[src/rtl/uart_tx_engine.sv]
// UART transmit engine: drains the TX FIFO one byte per frame and shifts it out
// as 1 start bit, 8 data bits LSB first, an optional parity bit and 1 stop bit.
module uart_tx_engine #(
  parameter int CLKS_PER_BIT = 434,
  parameter int PARITY_EN    = 0,
  parameter int PARITY_ODD   = 0
) (
  input  logic       clk,
  input  logic       rst,
  input  logic       en,
  input  logic [7:0] fifo_data,
  input  logic       fifo_empty,
  output logic       fifo_rd,
  output logic       tx,
  output logic       busy,
  output logic       rddone,
  output logic [2:0] bit_index
);

  localparam int CW = (CLKS_PER_BIT > 1) ? $clog2(CLKS_PER_BIT) : 1;
  localparam logic [CW-1:0] CNT_LAST = CW'(CLKS_PER_BIT - 1);

  localparam logic [2:0] S_IDLE   = 3'd0;
  localparam logic [2:0] S_START  = 3'd1;
  localparam logic [2:0] S_DATA   = 3'd2;
  localparam logic [2:0] S_PARITY = 3'd3;
  localparam logic [2:0] S_STOP   = 3'd4;

  logic [2:0]    state;
  logic [CW-1:0] cnt;
  logic [7:0]    shreg;
  logic          par_bit;
  logic          last_cnt;
  logic          load;

  assign last_cnt = (cnt == CNT_LAST);

  // A new byte is taken either from idle or straight out of the last stop
  // cycle, which is what makes back-to-back frames gapless.
  assign load    = en & ~fifo_empty & ~rst &
                   ((state == S_IDLE) | ((state == S_STOP) & last_cnt));
  assign fifo_rd = load;
  assign busy    = (state != S_IDLE);

  always_ff @(posedge clk) begin
    if (rst) begin
      state     <= S_IDLE;
      cnt       <= '0;
      bit_index <= '0;
      tx        <= 1'b1;
      rddone    <= 1'b0;
    end else begin
      rddone <= 1'b0;
      if (state != S_IDLE) begin
        cnt <= last_cnt ? '0 : cnt + CW'(1);
      end
      if (load) begin
        shreg   <= fifo_data;
        par_bit <= (^fifo_data) ^ (PARITY_ODD != 0);
        state   <= S_START;
        cnt     <= '0;
        tx      <= 1'b0;
      end else if (last_cnt) begin
        case (state)
          S_START: begin
            state     <= S_DATA;
            bit_index <= '0;
            tx        <= shreg[0];
          end
          S_DATA: begin
            shreg <= {1'b0, shreg[7:1]};
            if (bit_index == 3'd7) begin
              bit_index <= '0;
              if (PARITY_EN != 0) begin
                state <= S_PARITY;
                tx    <= par_bit;
              end else begin
                state <= S_STOP;
                tx    <= 1'b1;
              end
            end else begin
              bit_index <= bit_index + 3'd1;
              tx        <= shreg[1];
            end
          end
          S_PARITY: begin
            state <= S_STOP;
            tx    <= 1'b1;
          end
          // Stop bit ended with nothing to load: report a drained FIFO.
          S_STOP: begin
            state  <= S_IDLE;
            tx     <= 1'b1;
            rddone <= fifo_empty;
          end
          default: begin
            state <= S_IDLE;
            tx    <= 1'b1;
          end
        endcase
      end
    end
  end

endmodule
[config.mk]
export PLATFORM = asap7
export DESIGN_NAME = uart_tx_engine
export DESIGN_NICKNAME = d
export VERILOG_FILES = /design/src/rtl/uart_tx_engine.sv
export SDC_FILE = /design/constraint.sdc
export NUM_CORES = 1
export LEC_CHECK = 0
export BUFFER_PORTS_ARGS = -buffer_cell BUFx2_ASAP7_75t_R
export CAP_MARGIN = 0
export CORE_ASPECT_RATIO = 1.75
export CORE_MARGIN = 1
export CORE_UTILIZATION = 50
export CORNER = BC
export CTS_CLUSTER_SIZE = 8
export DETAILED_ROUTE_END_ITERATION = 8
export GPL_TIMING_DRIVEN = 0
export PLACE_DENSITY_LB_ADDON = 0.3
export SYNTH_ARGS = -nofsm -noshare
export SYNTH_HDL_FRONTEND = slang
export SYNTH_SLANG_ARGS = --single-unit
[constraint.sdc]
# times in ps, capacitances in fF
create_clock -name clk -period 500 [get_ports clk]
set_input_delay 50 -clock clk [delete_from_list [all_inputs] [get_ports clk]]
set_output_delay 50 -clock clk [all_outputs]
set_load 0.5 [all_outputs]
==> results of run 1 <==
## report_power, final
group / switching, mW / internal [mW]
sequential: 0.00496 / 0.0865
clock: 0.0228 / 0.0108
combinational: 0.0122 / 0.0138
total: 0.0400 / 0.111
## through the flow
stage                     setup slack (ps)  cells  hold slack, ps  power (mW)  area (um2)
final                                  227    251            19.4       0.151        24.5
after CTS                              229    251            19.5       0.152        24.5
after floorplan                        297    168            34.2       0.115        21.2
after global placement                 272    247            35.0       0.120        24.2
after detailed placement               270    247            35.2       0.120        24.2
after global routing                   218    251            18.9       0.155        24.5
## area by class of cell
cell class | count | area [um2] | share of cell area [%]
Clock buffer | 4 | 0.292 | 1.19
Inverter | 27 | 1.24 | 5.06
Buffer | 10 | 1.02 | 4.17
Sequential cell | 25 | 7.29 | 29.8
Timing Repair Buffer | 17 | 1.24 | 5.06
Multi-Input combinational cell | 106 | 11.6 | 47.4
Tap cell | 62 | 1.81 | 7.38
## critical path, delay by kind of cell (launching register included)
family / cells / cell delay (ps)
AND/OR/NAND/NOR: 2 / 58
flip-flops: 1 / 50
buffers and inverters: 3 / 45
AO/OA/AOI/OAI: 1 / 31
## layer usage
layer,vias to the layer above,wire length [um]
M6,0,0
M2,852,135
M3,58,245
M7,-,0
M4,17,15
M5,0,11
M1,648,-
## registers in the layout, summed over array words and instances (netlist names)
name and flops:
bit_index 3, state 3, rddone 1, shreg 8, tx 1, cnt 9
## how the worst max path moves through the flow
| stage | slack, ps | endpoint | cells past startpoint |
|---|---|---|---|
| 2_1_floorplan | 297 | fifo_rd | 6 |
| 3_3_place_gp | 272 | fifo_rd | 7 |
| 3_5_place_dp | 270 | fifo_rd | 7 |
| 4_1_cts | 229 | fifo_rd | 6 |
| 5_1_grt | 218 | fifo_rd | 6 |
| 6_report | 227 | fifo_rd | 6 |
## kinds of logic (layout without fill, tap and decap cells)
logic type / after synthesis / in the layout / share of synthesized area, %
DFF: 25 / 25 / 34.5
and+or+nand+nor: 56 / 56 / 25.6
xor gates and xnor gates: 5 / 5 / 3.79
AOI/OAI and AO/OA: 45 / 45 / 25.4
buffers and inverters: 37 / 58 / 10.7
## cell usage after synthesis, drive strengths merged, types with 3 or more instances
master and n:
AO21 11, OAI21 4, AND4 7, BUF 10, AOI22 7, INV 27
OA211 8, AOI211 3, DFFHQN 25, OR4 4, OR3 5, AND2 6
OR5 3, AOI21 3, AND3 11, XOR2 3, AND5 7, NAND2 9
OA21 5
==> results.py, run 1 <==
metrics = {
    "setup_path": {
        "reg2reg_depth": 6,
        "critical_path_class": "reg -> out",
        "rr_endpoint": "shreg[7]",
        "rrSetupSlack_ps": 301,
        "slowest_delay_ps": 50,
        "timing.critical_path.arrival_ps": 223,
        "path_cells": "INVx1, AND4x1, AO21x1, NAND2x1, INVx2, BUFx2",
        "cp_max_fo": 8,
        "cp_data_required_time_ps": 450,
        "cp_slowest_cell": "DFFHQNx1",
        "reg2reg_from": "cnt[5]",
        "endpoint_kind": "output port",
        "start_kind": "flop",
        "critPathLaunch": "cnt[0]",
    },
    "finish": {
        "layout_common_cells": "BUFx2, DFFHQNx1, INVx1",
        "final_core_util_pct": 60.2,
        "syn2layout_area_growth_pct": 15.8,
        "antennaDiodeCount": 0,
        "final_layout_size_suffix_gt1_share_pct": 31.7,
        "finalNetCount": 202,
        "fill_cells": 219,
    },
    "synth": {
        "synth_top_area_cell": "DFFHQNx1",
        "synth_seq_cells": 25,
        "synth_cell_type_count": 31,
        "syn_nets": 180,
        "ys_warn_count": 1,
        "synth_flop_cell": "DFFHQNx1",
        "syn_area_um2": 21.2,
        "synthCells": 168,
        "async_flop_share_pct": 0,
        "synthTopCellsByArea": "DFFHQNx1, INVx1, AOI22x1, AND3x1, AO21x1",
        "syn_area_per_cell_um2": 0.126,
        "yosysSeqAreaShare_pct": 34.5,
        "synth.top_cell.area_share_pct": 34.5,
    },
    "drt": {
        "drt-initial-drc-count": 33,
        "via_per_inst": 6.27,
        "drcViolationCount": 0,
        "wirelength_um": 408,
        "dr.pass1.iters": 4,
        "avgRoutedWirePerCell_um": 1.63,
        "final_antenna_net_count": 0,
        "vias": 1575,
    },
    "sta": {
        "fin_skew_ps": 4.05,
        "rsz0062_at_grt": "false",
        "finalSetupTns_ps": 0,
        "hold_viol": 0,
        "worst_pin_slew_ps": 49.1,
        "final-max-slew-violation-count": 0,
        "period_minus_slack_ps": 273,
        "max_freq_ghz": 3.66,
        "setup_viol": 0,
        "maxSlewHeadroom_pct": 84.7,
        "fin_crit_sh_pct": 54.7,
    },
    "global_routing": {
        "grt_max_degree": 14,
        "grt_pass1_wl_um": 676,
        "grt-ovfl-total": 0,
        "top_usage_layer": "M3",
        "grtUsagem4_pct": 1.17,
        "grt_usage_pct": 6.92,
        "grt_use_m2_pct": 11.9,
        "grt_pass1_vias": 1584,
        "m3_usage_pct": 17.7,
    },
    "clock_tree": {
        "cts_resized": 0,
        "postCtsSetupRepairBufs": 0,
        "cts_made_buffers": 3,
        "clock_path_buffers": 2,
        "clock_latency_ps": 38,
        "cts_tree": "built",
        "clkTransAtPathRegs_ps": 31,
        "cts.sinks": 25,
        "holdBufCountCts": 0,
        "cts_root_buf": "BUFx2",
        "htreeDepth": 1,
    },
    "pwr": {
        "leakage_nw": 14.8,
        "powerDensity_mw_per_mm2": 6170,
        "ir_worst_vdd_v": 0.00190,
    },
    "floorplan": {
        "ios": 19,
        "initial_core_util_pct": 52.0,
        "num_rows": 31,
        "die-height_um": 10.6,
        "core_um2": 40.7,
        "die_area_um2": 73.4,
        "fp.dieW_um": 6.92,
    },
    "placed_design": {
        "hpwlAfterDp_um": 320,
        "gp_congestion": 0.522,
        "portBuffers": 17,
    },
    "flow_run": {
        "drv_cap": 0,
    },
    "outcome": {
        "status": "finished, final reports clean",
    },
    "hold_path": {
        "holdPathEnd": "state[0]",
        "hold_start": "rst",
        "min_path_type": "in -> reg",
        "hold_depth": 2,
    },
}
(Power assumes the default switching activity.)
==> run 2: changes to the inputs <==
==> constraint.sdc (replaced) <==
# times in ps, capacitances in fF
create_clock -name clk -period 270 [get_ports clk]
set_input_delay 27 -clock clk [delete_from_list [all_inputs] [get_ports clk]]
set_output_delay 27 -clock clk [all_outputs]
set_load 0.5 [all_outputs]
==> run 2 against run 1 <==
  * Routed wire length is 0.25% higher
  * Register-to-register slack got worse by 230 ps
  * Critical path depth is the same
  * Sequential share of layout area is 0.088 points lower
  * Via count fell by 0.57%
  * Final cell count grew 0.40%
  * Hold slack worse by 17 ps
  * Total power is 85% higher
  * Global-route usage about the same
  * Utilization grew 0.18 points
  * Clock-buffer cell count unchanged
  * Critical path type unchanged
  * First-iteration DRC count shrank 58%
==> results.py, run 2 (synthesis results as in run 1) <==
metrics = {
    "sta": {
        "finalSetupTns_ps": 0,
        "period_minus_slack_ps": 250,
        "hold_viol": 0,
        "maxSlewHeadroom_pct": 84.6,
        "max_freq_ghz": 3.99,
        "final-max-slew-violation-count": 0,
        "rsz0062_at_grt": "false",
        "worst_pin_slew_ps": 49.3,
        "fin_crit_sh_pct": 92.7,
        "setup_viol": 0,
        "fin_skew_ps": 3.78,
    },
    "pwr": {
        "leakage_nw": 14.9,
        "ir_worst_vdd_v": 0.00353,
        "powerDensity_mw_per_mm2": 11400,
    },
    "floorplan": {
        "die-height_um": 10.6,
        "fp.dieW_um": 6.92,
        "ios": 19,
        "die_area_um2": 73.4,
        "core_um2": 40.7,
        "initial_core_util_pct": 52.0,
        "num_rows": 31,
    },
    "drt": {
        "final_antenna_net_count": 0,
        "wirelength_um": 409,
        "drt-initial-drc-count": 14,
        "dr.pass1.iters": 3,
        "avgRoutedWirePerCell_um": 1.62,
        "drcViolationCount": 0,
        "vias": 1566,
        "via_per_inst": 6.21,
    },
    "finish": {
        "layout_common_cells": "BUFx2, DFFHQNx1, INVx1",
        "antennaDiodeCount": 0,
        "largest_reg_flops": 9,
        "top_regs": "cnt x9, shreg x8",
        "final_layout_size_suffix_gt1_share_pct": 32.1,
        "stdcell_area_um2": 24.6,
        "syn2layout_area_growth_pct": 16.1,
        "final_cells": 252,
        "final_common_cell": "BUFx2",
        "largest_register": "cnt",
        "finalNetCount": 203,
    },
    "setup_path": {
        "cp_data_required_time_ps": 243,
        "critical_path_class": "reg -> out",
        "cp_max_fo": 8,
        "endpoint_kind": "output port",
        "timing.critical_path.arrival_ps": 223,
        "start_kind": "flop",
    },
    "global_routing": {
        "grt_max_degree": 14,
        "grt-ovfl-total": 0,
        "grt_usage_pct": 6.94,
        "grt_pass1_vias": 1592,
        "grt_pass1_wl_um": 678,
    },
    "placed_design": {
        "dp.cells": 247,
        "portBuffers": 17,
        "placedInstanceArea_um2": 24.2,
        "hpwlAfterDp_um": 320,
        "gp_congestion": 0.522,
    },
    "clock_tree": {
        "cts.sinks": 25,
        "clock_path_buffers": 2,
        "clkTransAtPathRegs_ps": 31,
        "cts_resized": 0,
        "htreeDepth": 1,
        "cts_tree": "built",
        "cts_root_buf": "BUFx2",
        "clock_latency_ps": 37,
        "cts_made_buffers": 3,
    },
    "flow_run": {
        "drv_cap": 0,
    },
    "outcome": {
        "status": "finished, final reports clean",
    },
    "hold_path": {
        "min_path_type": "in -> reg",
    },
}
## run 2: cell count changes in the layout (fill, tap and decap cells not counted)
cell,previous run,this run
BUFx2,25,26
## run 2: repair_timing
item                                   in CTS  in global routing
hold buffers                                1                  0
setup buffers                               0                  0
endpoints found under the hold margin       3                  0
## run 2: final cells by class
| type | count | area [um2] |
|---|---|---|
| fillers | 218 | 16.1 |
| multi-input cells | 106 | 11.6 |
| flip-flops and latches | 25 | 7.29 |
| well taps | 62 | 1.81 |
| repair buffers | 18 | 1.31 |
| inverters | 27 | 1.24 |
| plain buffers | 10 | 1.02 |
| clock buffers | 4 | 0.292 |
## run 2: report_power, final
part | internal [mW] | switching, mW
clock network | 0.0200 | 0.0424
registers | 0.160 | 0.00914
logic | 0.0259 | 0.0228
## run 2: path summary, 6_finish.rpt
check | startpoint | endpoint | slack, ps | cells after the start
setup / recovery | cnt[0] | fifo_rd | 20 | 6
setup reg to reg | cnt[5] | shreg[7] | 72 | 6
hold reg to reg | shreg[2] | shreg[2] | 37 | 1
hold / removal | fifo_data[7] | shreg[7] | 2 | 2
## run 2: routing by layer
metal / routed length (um) / vias to the layer above / part of all wire [%] / global-route usage, %
M7: 0 / - / 0 / 0
M6: 0 / 0 / 0 / 0
M5: 10 / 0 / 2.4 / 1.94
M4: 15 / 13 / 3.7 / 1.22
M3: 246 / 61 / 60 / 17.8
M2: 136 / 842 / 33 / 11.9
M1: - / 650 / - / -
## run 2: critical path, stage by stage (launching register included)
cell      delay, ps
DFFHQNx1         50
INVx1            20
AND4x1           40
AO21x1           31
NAND2x1          19
INVx2            11
BUFx2            14
## run 2: per-stage QoR
step | hold WS [ps] | setup WS (ps) | power [mW] | util, %
floorplan | 31.8 | 85.0 | 0.213 | -
global placement | 35.0 | 66.9 | 0.222 | 59.5
detailed placement | 35.2 | 66.7 | 0.223 | 59.5
CTS | 1.96 | 21.5 | 0.281 | 60.4
global route | 0.602 | 11.2 | 0.287 | 60.4
finish | 2.46 | 19.6 | 0.280 | 60.4
==> run 3: changes to the inputs <==
--- a/config.mk
+++ b/config.mk
@@ -7,7 +7,6 @@
 export LEC_CHECK = 0
 export BUFFER_PORTS_ARGS = -buffer_cell BUFx2_ASAP7_75t_R
 export CAP_MARGIN = 0
-export CORE_ASPECT_RATIO = 1.75
 export CORE_MARGIN = 1
 export CORE_UTILIZATION = 50
 export CORNER = BC
==> run 3 against run 2 <==
  * Setup slack got worse by 0.73 ps
  * Clock-buffer cell count did not move
  * Critical path depth is the same
==> results.py, run 3 (synthesis results as in run 1) <==
metrics = {
    "sta": {
        "maxSlewHeadroom_pct": 84.3,
        "hold_viol": 0,
        "fin_skew_ps": 2.87,
        "period_minus_slack_ps": 251,
        "setup_viol": 0,
        "final-max-slew-violation-count": 0,
        "worst_pin_slew_ps": 50.3,
        "finalSetupTns_ps": 0,
        "rsz0062_at_grt": "false",
        "fin_crit_sh_pct": 93.0,
        "max_freq_ghz": 3.98,
    },
    "floorplan": {
        "initial_core_util_pct": 53.0,
        "num_rows": 23,
        "fp.dieW_um": 8.50,
        "die-height_um": 8.50,
        "die_area_um2": 72.3,
        "core_um2": 39.9,
        "ios": 19,
    },
    "global_routing": {
        "grt_pass1_vias": 1515,
        "grt_max_degree": 14,
        "grt-ovfl-total": 0,
        "grt_pass1_wl_um": 639,
        "grt_usage_pct": 6.95,
    },
    "finish": {
        "antennaDiodeCount": 0,
        "top_regs": "cnt x9, shreg x8",
        "largest_register": "cnt",
        "largest_reg_flops": 9,
        "layout_common_cells": "BUFx2, DFFHQNx1, INVx1",
        "finalNetCount": 203,
        "syn2layout_area_growth_pct": 13.9,
        "final_common_cell": "BUFx2",
        "final_layout_size_suffix_gt1_share_pct": 32.1,
    },
    "pwr": {
        "ir_worst_vdd_v": 0.00408,
        "powerDensity_mw_per_mm2": 11600,
        "leakage_nw": 14.9,
        "totalPowerFinal_mw": 0.279,
    },
    "clock_tree": {
        "clock_path_buffers": 2,
        "cts_made_buffers": 3,
        "cts.sinks": 25,
        "clkTransAtPathRegs_ps": 30,
        "cts_root_buf": "BUFx2",
        "clock_latency_ps": 36,
        "cts_tree": "built",
        "htreeDepth": 1,
    },
    "setup_path": {
        "critical_path_class": "reg -> out",
        "timing.critical_path.arrival_ps": 224,
        "cp_data_required_time_ps": 243,
        "cp_max_fo": 8,
        "start_kind": "flop",
        "endpoint_kind": "output port",
    },
    "drt": {
        "drt-initial-drc-count": 42,
        "final_antenna_net_count": 0,
        "wirelength_um": 386,
        "drcViolationCount": 0,
        "dr.pass1.iters": 2,
        "via_per_inst": 6.88,
        "avgRoutedWirePerCell_um": 1.64,
        "vias": 1623,
    },
    "placed_design": {
        "gp_congestion": 0.494,
        "portBuffers": 17,
        "hpwlAfterDp_um": 299,
    },
    "outcome": {
        "status": "finished, final reports clean",
    },
    "flow_run": {
        "drv_cap": 0,
    },
    "hold_path": {
        "min_path_type": "in -> reg",
    },
}
-- run 3: cell counts in the layout (fill, tap and decap cells not counted) --
Identical to the previous run, type by type.
-- run 3: worst paths after layout --
path / from / to / slack [ps] / depth (start not counted)
min reg2reg: shreg[4] / shreg[4] / 37 / 1
min: fifo_data[7] / shreg[7] / 3 / 2
max reg2reg: cnt[0] / shreg[7] / 70 / 6
max: cnt[0] / fifo_rd / 19 / 6
-- run 3: routing by layer --
layer	global-route usage (%)	up-vias	routed length [um]
M1	-	650	-
M2	16.8	874	155
M3	13.4	86	184
M4	1.85	13	32
M5	1.75	0	14
M6	0	0	0
M7	0	-	0
-- run 3: power breakdown --
group	switching, mW	internal [mW]
Clock	0.0414	0.0199
Combinational	0.0220	0.0258
Sequential	0.00927	0.160
Total	0.0726	0.206
-- run 3: repair_timing --
action / CTS / global route
resized for setup: 0 / 0
setup buffers: 0 / 0
hold buffers: 1 / 0
setup endpoints to repair: 0 / 0
hold endpoints to repair: 3 / 0
-- run 3: final cells by class --
class	count	area [um2]
buffer	10	1.02
clock buffer	4	0.292
fill	208	15.8
inverter	27	1.24
multi-input combinational	106	11.6
sequential	25	7.29
tap	46	1.34
timing repair buffer	18	1.31
-- run 3: stage by stage --
step / instance area [um2] / setup slack, ps / util [%] / cells / hold WS (ps)
after global routing: 24.1 / 9.11 / 60.4 / 236 / 1.84
after floorplan: 21.2 / 85.0 / - / 168 / 31.8
after global placement: 23.7 / 67.1 / 59.5 / 231 / 34.9
after CTS: 24.1 / 18.8 / 60.4 / 236 / 2.05
final: 24.1 / 18.9 / 60.4 / 236 / 2.60
after detailed placement: 23.7 / 63.4 / 59.5 / 231 / 35.2
-- run 3: worst max-delay path, stage by stage (launching register included) --
cell and delay, ps:
DFFHQNx1 50, INVx1 20, AND4x1 40, AO21x1 30, NAND2x1 19, INVx2 11
BUFx2 14
